## config.mk

```make
export PLATFORM = ihp-sg13g2
export DESIGN_NAME = mem_bus_arbiter
export DESIGN_NICKNAME = d
export VERILOG_FILES = /design/src/rtl/mem_bus_arbiter.sv
export SDC_FILE = /design/constraint.sdc
export NUM_CORES = 1
export LEC_CHECK = 0
export ABC_AREA = 1
export BUFFER_PORTS_ARGS = -buffer_cell sg13g2_buf_2
export CAP_MARGIN = 5
export CORE_ASPECT_RATIO = 0.8
export CORE_MARGIN = 35
export CORE_UTILIZATION = 54
export CTS_CLUSTER_DIAMETER = 60
export DETAILED_ROUTE_END_ITERATION = 7
export GPL_TIMING_DRIVEN = 0
export MAX_ROUTING_LAYER = Metal4
export PLACE_DENSITY = 0.87
export SLEW_MARGIN = 0
export SYNTH_ARGS = -nofsm -noshare
export SYNTH_HDL_FRONTEND = slang
export SYNTH_SLANG_ARGS = --single-unit
```

## constraint.sdc

```tcl
create_clock -name CLK -period 1.5 [get_ports CLK]
set_input_delay 0.075 -clock CLK [delete_from_list [all_inputs] [get_ports CLK]]
set_output_delay 0.075 -clock CLK [all_outputs]
set_load 0.03 [all_outputs]
```

## src/rtl/mem_bus_arbiter.sv

```systemverilog
// mem_bus_arbiter: two-master single-outstanding bus arbiter (IDLE/ADDR/DATA) with HREADY timeout; define MEM_ARB_ROUND_ROBIN_EN for round-robin instead of fixed M1 priority
module mem_bus_arbiter #(
  parameter int TIMEOUT = 255,
  parameter int AW = 64
) (
  input  logic          CLK,
  input  logic          RST,
  input  logic          m0_req,
  input  logic [AW-1:0] m0_addr,
  output logic          m0_done,
  output logic [AW-1:0] m0_rdata,
  input  logic          m1_req,
  input  logic          m1_write,
  input  logic [AW-1:0] m1_addr,
  input  logic [AW-1:0] m1_wdata,
  output logic          m1_done,
  output logic [AW-1:0] m1_rdata,
  output logic [AW-1:0] HADDR,
  output logic [AW-1:0] HWDATA,
  output logic          HWRITE,
  output logic          HTRANS,
  input  logic          HREADY,
  input  logic [AW-1:0] HRDATA,
  output logic          bus_err,
  output logic          stall
);
  typedef enum logic [1:0] {IDLE, ADDR, DATA} state_t;
  state_t state, state_nx;
  logic owner, prio_m1, grant_m1, start, fin, abort;
  logic [7:0] wait_cnt;
`ifdef MEM_ARB_ROUND_ROBIN_EN
  logic ptr_m1;
  always_ff @(posedge CLK) ptr_m1 <= RST ? 1'b1 : start ? !grant_m1 : ptr_m1;
  assign prio_m1 = ptr_m1;
`else
  assign prio_m1 = 1'b1;
`endif
  always_comb begin
    start = state == IDLE && (m0_req || m1_req);
    grant_m1 = m1_req && (!m0_req || prio_m1);
    fin = state == DATA && HREADY;
    abort = state == DATA && !HREADY && wait_cnt == 8'(TIMEOUT - 1);
    state_nx = state == IDLE ? (start ? ADDR : IDLE) : state == ADDR ? DATA : (fin || abort) ? IDLE : DATA;
  end
  always_ff @(posedge CLK) state <= RST ? IDLE : state_nx;
  assign stall = (m0_req && !m0_done) || (m1_req && !m1_done);
  always_ff @(posedge CLK) begin
    if (RST) begin
      owner <= 1'b0;
      HTRANS <= 1'b0;
      HWRITE <= 1'b0;
      HADDR <= '0;
      HWDATA <= '0;
      m0_done <= 1'b0;
      m1_done <= 1'b0;
      bus_err <= 1'b0;
      m0_rdata <= '0;
      m1_rdata <= '0;
      wait_cnt <= '0;
    end else begin
      m0_done <= 1'b0;
      m1_done <= 1'b0;
      bus_err <= 1'b0;
      if (start) begin
        owner <= grant_m1;
        HTRANS <= 1'b1;
        HADDR <= grant_m1 ? m1_addr : m0_addr;
        HWRITE <= grant_m1 && m1_write;
        if (grant_m1 && m1_write) HWDATA <= m1_wdata;
        wait_cnt <= '0;
      end
      if (state == ADDR) HTRANS <= 1'b0;
      if (state == DATA && !HREADY) wait_cnt <= wait_cnt + 8'd1;
      if (fin || abort) begin
        m0_done <= !owner;
        m1_done <= owner;
        bus_err <= abort;
      end
      if (fin && !owner) m0_rdata <= HRDATA;
      if (fin && owner) m1_rdata <= HRDATA;
    end
  end
endmodule

```

# Word-level counts from Yosys, hierarchy flattened
# Index checks and enable logic that the tools add are counted.
# totals
reg_bits	272
inputBits	262
out_inout_bits	262
elab_cells	45
# classes
n_addsub	1
eq_ne	3
n_mux	7
bitwise	1
reduce_logical	21
# op_table
cell	n
two-way mux 64 bit	1
two-way mux 8 bit	2
logical AND 1 bit	9
adder 8 x 1 -> 8 bit (second input constant)	1
== test 8 bit (second input constant)	1
two-way mux 2 bit	3
logical NOT 1 bit	4
OR reduction 2 bit	2
logical OR 1 bit	3
== test 2 x 1 -> 1 bit (second input constant)	1
== test 2 bit (second input constant)	1
logical NOT 2 bit	1
AND reduction 2 bit	1
nonzero test 2 bit	1
two-way mux 1 bit	1
NOT 1 bit	1

# Longest topological paths before layout
# Gate-level depths: netlist of the first run.
# logic_depth
word_depth	7
ltp_mapped	9
mapped_depth_nobuf	8

# Least setup slack after synthesis of the first run
# OpenSTA, ideal clock, no wires.
# synth_timing
path_kind	register -> register
from	register state[1]
to	register m0_rdata[0]
setup_time_ps	123
arrival_ps	757
t_required_ps	1377
path_slack_ps	620
path_stages_with_launch	9
n_path_buf	3
synth_period_minus_slack_ps	880
cell_sequence	dfrbpq_1 inv_4 nor2_2 nand3_1 buf_4 buf_16 buf_16 o21ai_1 a21oi_1
# synth_via
elab_chain_len	3
# synth_lines
element	line	text
start, declared	28	state_t state, state_nx;
start signal, assigned	45	always_ff @(posedge CLK) state <= RST ? IDLE : state_nx;
== test 2 bit	41	fin = state == DATA && HREADY;
logical AND 1 bit	41	
logical AND 1 bit	79	if (fin && !owner) m0_rdata <= HRDATA;
end signal, assigned	57	m0_rdata <= '0;
end signal, assigned	79	
end, declared	11	output logic [AW-1:0] m0_rdata,
# Every way passes these cells.
# A chain may end at the register's enable or synchronous reset.

# Worst setup path after layout of the first run
# layout_timing
from	register state[1]
to	register m0_rdata[52]
# Same word-level chain as after synthesis.

==> out/results.ini, run 1 <==
[detailed_routing]
first_pass_iters=5
wl_metal2_microns=47190
vias=14700
drtAntennaViolNets=0
route.metal3.wl_microns=35680
top_layer_used=Metal4
drc=0
wirelength_microns=93600
wl_per_cell_microns=39.31
via_per_inst=6.175
dr_wl_metal4_microns=10730
drtIter0Drc=1801

[layout]
regArea_sq_um=13330
syn2layout_area_growth_pct=52.12
drive_above_1_share_pct=29.40
final_cell_mix=buf_2, o21ai_1, dfrbpq_1, tiehi, a21oi_1
antenna_cells=0
layout_commonest_cell=buf_2
post-route-util_pct=85.11
nets=2637
multiInputGateArea_sq_um=6476
nFillCells=1284

[sta]
post-route-min-period_ps=1446
fin_skew_ps=16.31
drv_fanout=0
final-setup-viol-count=0
worst_pin_slew_ps=260.1
fmax_mhz=691.7
hold_viol=0
drv_slew=0
fin_ws_ps=54.24
final.setup.tns_ps=0
slew_headroom_pct=89.63
rsz0062_at_grt=true
finalCritPeriodShare_pct=96.38

[synth]
synth_cell_type_count=23
yosysTopAreaCellShare_pct=58.43
syn_inst=1298
avgSynthCellArea_sq_um=17.57
seq_area_frac_synth_pct=58.43
synthTopCellsByArea=dfrbpq_1, o21ai_1, a21oi_1
mappedNetlistArea_sq_um=22810
ys_ff_latch=272
synth_top_cell_by_area=dfrbpq_1
yosysWarnings=1

[die]
fp-row-count=47
ioPinCount=524
die_h_microns=253.8
start_util_pct=55.95
die-area_sq_um=76080
die_x_microns=299.8
tap_cells=0
fp.coreArea_sq_um=40760

[job]
max-cap-violations=0

[worst_setup_path]
r2r-start=state[1]$_SDFF_PP0_
worstSetupEndpointType=register
cp-start-kind=register
critical_path_class=register to register
cp_max_fo=8
startpoint=state[1]$_SDFF_PP0_
cp.required_ps=1670
worstPathArrival_ps=1610

[pwr]
p_clk_share_pct=34.2
p_per_area_nw_per_um2=587.6
power_frac_comb_pct=13.6
swShare_pct=20.96
p_int_mw=16.11
power_frac_seq_pct=52.2
ir_worst_vdd_mv=17.92
power.total_mw=20.38
p_leak_nw=741.4
p_switching_mw=4.272

[worst_hold_path]
hold_class=input pin to register
holdCritStartpoint=m1_wdata[34]

[placement]
portBuffers=522
place_hpwl_microns=65080
place_congestion=0.8090
dp_slack_ps=-199.8

[run_status]
status=finished, final reports clean

[global_route]
grt_pass1_wl_microns=125800
grt_max_degree=11
grtUsageTotal_pct=20.50
grt_overflow_total=0
grt_antenna_before_repair=0
grt_pass1_vias=14020

[clock_network]
postCtsSetupRepairBufs=0
cts_buffers=45
cts.path.max_buffers=3
clk_pin_slew_ps=30
cts_max_level=3
worstSkewPairLatency_ps=310
clock-sinks=272
cts_tree=built
clockRootBuffer=buf_8

## through the flow
stage          cells  hold slack, ps  instance area, sq um
6_report        2381           16.16                 34690
2_1_floorplan   1569           199.7                 24770
3_3_place_gp    2091           273.5                 29510
4_1_cts         2378          0.3213                 34610
5_1_grt         2381          -7.291                 34690
3_5_place_dp    2190           277.6                 30230
## per-layer routing
| metal | track usage (%) | up-vias |
|---|---|---|
| Metal5 | - | - |
| Metal4 | 2.699 | 0 |
| Metal3 | 20.28 | 1174 |
| Metal2 | 38.57 | 7131 |
| Metal1 | - | 6397 |
## area by class of cell
| type | instances | share of cell area, % |
|---|---|---|
| tie | 272 | 5.690 |
| buffer | 106 | 5.418 |
| sequential | 272 | 38.41 |
| timing repair buffer | 759 | 22.34 |
| clock buffer | 53 | 6.240 |
| multi-input combinational | 714 | 18.67 |
| inverter | 205 | 3.237 |
## sequential cells by signal, summed over array words and instances, names as in the netlist
name and flops:
HADDR 64, HTRANS 1, HWDATA 64, HWRITE 1, bus_err 1, m0_done 1
m0_rdata 64, m1_done 1, m1_rdata 64, owner 1, state 2, wait_cnt 8
## worst max-delay path: stages, from the launching register on
cell and delay, ps:
dfrbpq_1 210, inv_4 50, nor2_2 80, nand3_1 140, buf_4 130, buf_16 80, buf_4 150, buf_16 110
buf_2 130, o21ai_1 170, a21oi_1 80
## synthesized netlist by cell type
cell type    n
buf_1       20
inv_2        1
buf_8       13
nor3_1       6
a21oi_1    261
a21oi_2      6
nor2_1      12
buf_2       23
o21ai_1    323
buf_16      16
nand3_1      9
and2_1       1
nor3_2       1
nor2b_1      1
inv_4        1
nand2_2      1
nor2_2       6
inv_1      203
nand2_1     21
tiehi        1
nand2b_1    66
dfrbpq_1   272
buf_4       34
## path summary, 6_finish.rpt
| path | endpoint | slack (ps) | cells past startpoint |
|---|---|---|---|
| setup / recovery | m0_rdata[52]$_SDFFE_PP0P_ | 50 | 10 |
| hold / removal | HWDATA[34]$_SDFFE_PP0P_ | 20 | 3 |
| setup reg to reg | m0_rdata[52]$_SDFFE_PP0P_ | 50 | 10 |
| hold reg to reg | m1_rdata[10]$_SDFFE_PP0P_ | 290 | 2 |
## timing repair
| action | CTS | global route |
|---|---|---|
| endpoints found under the hold margin | 174 | 2 |
| setup endpoints to repair | 151 | 61 |
| pin swaps | 0 | 5 |
| hold buffers | 135 | 2 |
| gates resized for setup | 6 | 19 |
## cell families after synthesis
| family | after synthesis | synth area share (%) |
|---|---|---|
| buf+inv | 311 | 13.17 |
| other cells | 1 | 0.03182 |
| compound gates | 590 | 23.61 |
| flops | 272 | 58.43 |
| simple gates | 124 | 4.758 |
## power groups by stage
| stage | clock network (mW) | logic (mW) | registers [mW] |
|---|---|---|---|
| 5_1_grt | 7.20 | 2.91 | 10.7 |
| 3_5_place_dp | 0 | 2.36 | 10.7 |
| 3_3_place_gp | 0 | 2.21 | 10.7 |
| 4_1_cts | 6.86 | 2.62 | 10.6 |
| 2_1_floorplan | 0 | 0.866 | 11.1 |
| 6_report | 6.98 | 2.77 | 10.6 |
Power figures use the tool's default switching activity.
==> run 2, diff against run 1 <==
--- a/config.mk
+++ b/config.mk
@@ -10,12 +10,12 @@
 export CAP_MARGIN = 5
 export CORE_ASPECT_RATIO = 0.8
 export CORE_MARGIN = 35
-export CORE_UTILIZATION = 54
+export CORE_UTILIZATION = 50
 export CTS_CLUSTER_DIAMETER = 60
 export DETAILED_ROUTE_END_ITERATION = 7
 export GPL_TIMING_DRIVEN = 0
 export MAX_ROUTING_LAYER = Metal4
-export PLACE_DENSITY = 0.87
+export PLACE_DENSITY = 0.82
 export SLEW_MARGIN = 0
 export SYNTH_ARGS = -nofsm -noshare
 export SYNTH_HDL_FRONTEND = slang
==> constraint.sdc (replaced) <==
create_clock -name CLK -period 1.6 [get_ports CLK]
set_input_delay 0.08 -clock CLK [delete_from_list [all_inputs] [get_ports CLK]]
set_output_delay 0.08 -clock CLK [all_outputs]
set_load 0.03 [all_outputs]
==> run 2 against run 1 <==
- fmax down 1.9%
- first-iteration DRC count down 12%
- largest cell class unchanged
- critical endpoint is now m0_rdata[55]$_SDFFE_PP0P_
- register-to-register slack better by 70 ps
- sequential share of layout area down 0.19 points
==> out/results.ini, run 2 (same netlist as run 1, synthesis figures left out) <==
[run_status]
status=finished, final reports clean

[worst_setup_path]
r2r_end=m0_rdata[55]$_SDFFE_PP0P_
worstSetupEndpointType=register
worstPathArrival_ps=1650
crit_end=m0_rdata[55]$_SDFFE_PP0P_
startpoint=state[1]$_SDFF_PP0_
cp.required_ps=1780
critical_path_class=register to register
r2r-start=state[1]$_SDFF_PP0_
reg2regPathDepth=10
rrSetupSlack_ps=130
cp-start-kind=register
cp_max_fo=8

[sta]
fmax_mhz=678.6
drv_fanout=0
drv_slew=0
fin_skew_ps=15.33
finalCritPeriodShare_pct=92.11
hold_viol=0
post-route-min-period_ps=1474
final-setup-viol-count=0
rsz0062_at_grt=false
slew_headroom_pct=88.82
final.setup.tns_ps=0
worst_pin_slew_ps=280.4
timing.hold.ws_ps=20.41

[clock_network]
cts_max_level=3
clock-sinks=272
postCtsSetupRepairBufs=0
cts.path.max_buffers=3
cts_tree=built
worstSkewPairLatency_ps=310
clk_pin_slew_ps=30
cts_buffers=45
clockRootBuffer=buf_8

[layout]
nets=2653
nFillCells=1665
antenna_cells=0
final_cell_mix=buf_2, o21ai_1, dfrbpq_1, tiehi, a21oi_1
syn2layout_area_growth_pct=52.88
post-route-util_pct=78.90
drive_above_1_share_pct=28.36
layout_commonest_cell=buf_2
fin_area_sq_um=34860
finalNonFillerCells=2401

[detailed_routing]
via_per_inst=5.813
first_pass_iters=5
drtIter0Drc=1585
drc=0
drtAntennaViolNets=0
vias=13960
wirelength_microns=85990
wl_per_cell_microns=35.81

[die]
tap_cells=0
start_util_pct=51.61
die-area_sq_um=80600
fp-row-count=49
die_h_microns=261.0
ioPinCount=524
fp.coreArea_sq_um=44190
die_x_microns=308.8

[placement]
place_hpwl_microns=64630
place_inst=2190
place_congestion=0.7878
portBuffers=522
place_area_sq_um=30230

[global_route]
grt_overflow_total=0
grt_antenna_before_repair=0
grtUsageTotal_pct=18.17
grt_max_degree=11
grt_pass1_wl_microns=117900
grt_pass1_vias=13520

[job]
max-cap-violations=0

[pwr]
p_int_mw=14.95
p_per_area_nw_per_um2=540.5
p_clk_share_pct=33.6
power_frac_seq_pct=52.9
p_switching_mw=3.889
power_frac_comb_pct=13.5
swShare_pct=20.64
p_leak_nw=917.3
ir_worst_vdd_mv=44.38

[worst_hold_path]
hold_class=input pin to register

-- run 2: cell types whose count changed in the layout (fill, tap and decap cells not counted) --
cell,before,now
inv_1,203,207
inv_4,1,2
a21oi_2,7,6
buf_1,98,116
buf_16,58,56
inv_2,1,2
a21oi_1,260,261
dlygate4sd3_1,137,153
buf_2,565,547
-- run 2: cell type report --
class | instances | area (sq um) | area share [%]
Inverter | 205 | 1123 | 3.221
Clock buffer | 51 | 2074 | 5.948
Clock inverter | 6 | 39.92 | 0.1145
Multi-Input combinational cell | 714 | 6470 | 18.56
Tie cell | 272 | 1974 | 5.662
Buffer | 106 | 1880 | 5.392
Sequential cell | 272 | 13330 | 38.22
Timing Repair Buffer | 775 | 7978 | 22.88
-- run 2: per-stage QoR --
| step | total power [mW] | worst slack (ps) |
|---|---|---|
| after floorplan | 11.20 | 720.1 |
| after global placement | 12.08 | 555.7 |
| after detailed placement | 12.23 | -121.3 |
| after CTS | 18.69 | 9.629 |
| after global routing | 19.27 | 27.00 |
| final | 18.84 | 126.3 |
-- run 2: what timing repair did --
| item | 4_1_cts | 5_1_grt |
|---|---|---|
| hold endpoints to repair | 207 | 4 |
| endpoints found under the setup margin | 90 | 49 |
| hold buffers | 149 | 4 |
| resized for setup | 2 | 4 |
-- run 2: power groups by stage --
stage / logic, mW / clock network, mW / registers [mW]
6_report: 2.54 / 6.34 / 9.96
5_1_grt: 2.70 / 6.58 / 9.98
4_1_cts: 2.46 / 6.29 / 9.94
3_5_place_dp: 2.21 / 0 / 10.0
3_3_place_gp: 2.09 / 0 / 9.99
2_1_floorplan: 0.812 / 0 / 10.4
-- run 2: layer usage --
metal   share of wire (%)  track usage [%]  up-vias  wire (microns)
Metal1                  -                -     6434               -
Metal2                 53            34.49     6675           45220
Metal3                 39            18.43      849           33470
Metal4                8.5            1.544        0            7301
Metal5                  0                -        -               0
-- run 2: worst min path at each step --
stage / start / end / depth (start not counted)
floorplan: RST / wait_cnt[2]$_SDFFE_PP0P_ / 3
global placement: HWDATA[38]$_SDFFE_PP0P_ / HWDATA[38]$_SDFFE_PP0P_ / 2
CTS: m0_addr[23] / HADDR[23]$_SDFFE_PP0P_ / 3
detailed placement: HWDATA[42]$_SDFFE_PP0P_ / HWDATA[42]$_SDFFE_PP0P_ / 2
global route: m0_addr[26] / HADDR[26]$_SDFFE_PP0P_ / 3
finish: m0_addr[52] / HADDR[52]$_SDFFE_PP0P_ / 3
-- run 2: critical path, stage by stage (launching register included) --
cell,delay [ps]
dfrbpq_1,210
inv_4,40
nor2_2,80
nand3_1,130
buf_4,130
buf_16,80
buf_4,150
buf_16,110
buf_1,160
o21ai_1,200
a21oi_1,70
==> run 3, diff against run 2 <==
--- a/config.mk
+++ b/config.mk
@@ -5,17 +5,16 @@
 export SDC_FILE = /design/constraint.sdc
 export NUM_CORES = 1
 export LEC_CHECK = 0
-export ABC_AREA = 1
 export BUFFER_PORTS_ARGS = -buffer_cell sg13g2_buf_2
 export CAP_MARGIN = 5
 export CORE_ASPECT_RATIO = 0.8
 export CORE_MARGIN = 35
-export CORE_UTILIZATION = 50
+export CORE_UTILIZATION = 51
 export CTS_CLUSTER_DIAMETER = 60
 export DETAILED_ROUTE_END_ITERATION = 7
 export GPL_TIMING_DRIVEN = 0
 export MAX_ROUTING_LAYER = Metal4
-export PLACE_DENSITY = 0.82
+export PLACE_DENSITY = 0.83
 export SLEW_MARGIN = 0
 export SYNTH_ARGS = -nofsm -noshare
 export SYNTH_HDL_FRONTEND = slang
==> run 3 against run 2 <==
- global-route usage increased by 0.25 points
- synthesized cell count shrank 1.4%
- combinational power shrank 16%
- largest power group unchanged
- critical endpoint is now HWDATA[38]$_SDFFE_PP0P_
==> out/results.ini, run 3 <==
[run_status]
status=finished, final reports clean

[detailed_routing]
wirelength_microns=85570
drtAntennaViolNets=0
vias=13350
via_per_inst=5.677
wl_per_cell_microns=36.40
first_pass_iters=5
wl_metal2_microns=46040
drtIter0Drc=1216
dr_wl_metal4_microns=6669
drc=0
route.metal3.wl_microns=32860

[synth]
post_synth_and_or_nand_nor_area_fraction_pct=20.46
yosysTopAreaCellShare_pct=57.68
ys.flop_type=dfrbpq_1
seq_area_frac_synth_pct=57.68
ys_ff_latch=272
synth_top_cell_by_area=dfrbpq_1
synthTopCellsByArea=dfrbpq_1, nand2_1, a21oi_1
synthMuxAreaShare_pct=5.105
synth_cell_type_count=32
synth_most_common_cell=nand2_1
synth_xor_area_share_pct=0.1257
yosys-top-cells-count=nand2_1, dfrbpq_1, a21oi_1, nor2_1, nor3_1
synth_comb_area_leader=simple AND/OR/NAND/NOR gates
synth-compound-area-share_pct=8.976
syn_inst=1280
avgSynthCellArea_sq_um=18.05
yosysWarnings=1
mappedNetlistArea_sq_um=23100

[worst_setup_path]
cp-start-kind=register
critical_path_class=register to register
rrSetupSlack_ps=70
cp_max_fo=8
worstPathArrival_ps=1670
r2r_end=HWDATA[38]$_SDFFE_PP0P_
cp.required_ps=1740
worstSetupEndpointType=register
r2r-start=state[1]$_SDFF_PP0_
reg2regPathDepth=10

[clock_network]
clock-sinks=272
worstSkewPairLatency_ps=310
clockRootBuffer=buf_8
cts.path.max_buffers=3
cts_buffers=44
clk_pin_slew_ps=30
cts_tree=built
cts_max_level=3

[placement]
dp_slack_ps=-188.8
place_inst=2164
place_congestion=0.7936
portBuffers=520
place_hpwl_microns=64710
place_area_sq_um=30460

[die]
start_util_pct=52.50
die_x_microns=308.0
ioPinCount=524
die-area_sq_um=80180
die_h_microns=260.4
fp-row-count=49
tap_cells=0
fp.coreArea_sq_um=44010

[sta]
rsz0062_at_grt=false
fin_skew_ps=15.49
finalCritPeriodShare_pct=95.80
drv_fanout=0
drv_slew=0
timing.hold.ws_ps=24.49
fmax_mhz=652.4
slew_headroom_pct=88.18
post-route-min-period_ps=1533
final.setup.tns_ps=0
hold_viol=0
fin_ws_ps=67.21
final-setup-viol-count=0
worst_pin_slew_ps=296.4

[global_route]
grt_overflow_total=0
grtUsageTotal_pct=18.43
grt-busiest-layer=Metal2
grt_antenna_before_repair=0
grt_pass1_vias=13440
grtUsagemetal4_pct=1.888
gr-usage-metal2_pct=35.07
grt_max_degree=9
grt_pass1_wl_microns=118900
metal3_usage_pct=18.34

[worst_hold_path]
hold_depth=4
whs_endpoint=wait_cnt[0]$_SDFFE_PP0P_
hold_class=input pin to register
holdCritStartpoint=HREADY

[layout]
fin_area_sq_um=34700
syn2layout_area_growth_pct=50.19
finalNonFillerCells=2351
layout_commonest_cell=buf_2
post-route-util_pct=78.85
nFillCells=1721
final_cell_mix=buf_2, nand2_1, dfrbpq_1, tiehi, a21oi_1
drive_above_1_share_pct=29.26
nets=2603
antenna_cells=0

[pwr]
ir_worst_vdd_mv=52.70
power.total_mw=18.09
p_per_area_nw_per_um2=521.3
p_leak_nw=890.9

[job]
max-cap-violations=0

run 3: cell types whose count changed after synthesis, sizes merged, moves of 4 or more:
cell / change
o21ai: -317
inv: -198
nand2b: -63
nor2: +120
a22oi: +4
nor3: +66
mux2: +65
nand3: -6
buf: -4
a21oi: -67
nand2: +366
run 3: report_power, final:
group          switching, mW  internal, mW
registers              0.113          9.61
logic                   1.20         0.931
clock network           2.19          4.05
total                   3.50          14.6
run 3: worst max-delay path by stage:
stage                              from                        end  cells after the start
finish              state[1]$_SDFF_PP0_    HWDATA[38]$_SDFFE_PP0P_                     10
global route                        RST  m1_rdata[21]$_SDFFE_PP0P_                      8
CTS                 state[0]$_SDFF_PP0_  m1_rdata[45]$_SDFFE_PP0P_                      9
detailed placement  state[1]$_SDFF_PP0_    HWDATA[52]$_SDFFE_PP0P_                     10
global placement                    RST  m1_rdata[31]$_SDFFE_PP0P_                      4
floorplan           state[1]$_SDFF_PP0_    HWDATA[55]$_SDFFE_PP0P_                      8
run 3: layer usage:
| layer | up-vias | share of wire [%] |
|---|---|---|
| Metal1 | 6279 | - |
| Metal2 | 6375 | 54 |
| Metal3 | 692 | 38 |
| Metal4 | 0 | 7.8 |
| Metal5 | - | 0 |
run 3: what timing repair did:
item / CTS / global route
endpoints found under the hold margin: 192 / 1
setup endpoints to repair: 113 / 88
pin swaps: 0 / 1
gates resized for setup: 5 / 14
setup buffers: 0 / 2
hold buffers: 128 / 1
run 3: layout make-up:
class	instances	area [sq um]	area share, %
plain buffers	102	1724	4.968
clock buffers	49	2027	5.841
clock inverters	7	39.92	0.1150
inverters	7	38.10	0.1098
multi-input cells	898	8014	23.10
flip-flops and latches	272	13330	38.40
tie cells	272	1974	5.689
repair buffers	744	7557	21.78
run 3: worst max-delay path: stages, from the launching register on:
cell	delay [ps]
dfrbpq_1	190
buf_8	90
nor2_2	120
and3_1	170
buf_8	80
buf_16	60
buf_4	170
buf_16	110
buf_2	120
nand2_1	70
a21oi_1	170
run 3: cells by family after synthesis:
| logic type | count (synthesis) |
|---|---|
| AO/OA/AOI/OAI | 211 |
| XOR/XNOR | 2 |
| buffers and inverters | 109 |
| flip-flops | 272 |
| multiplexers | 65 |
| other | 1 |
| AND/OR/NAND/NOR | 620 |
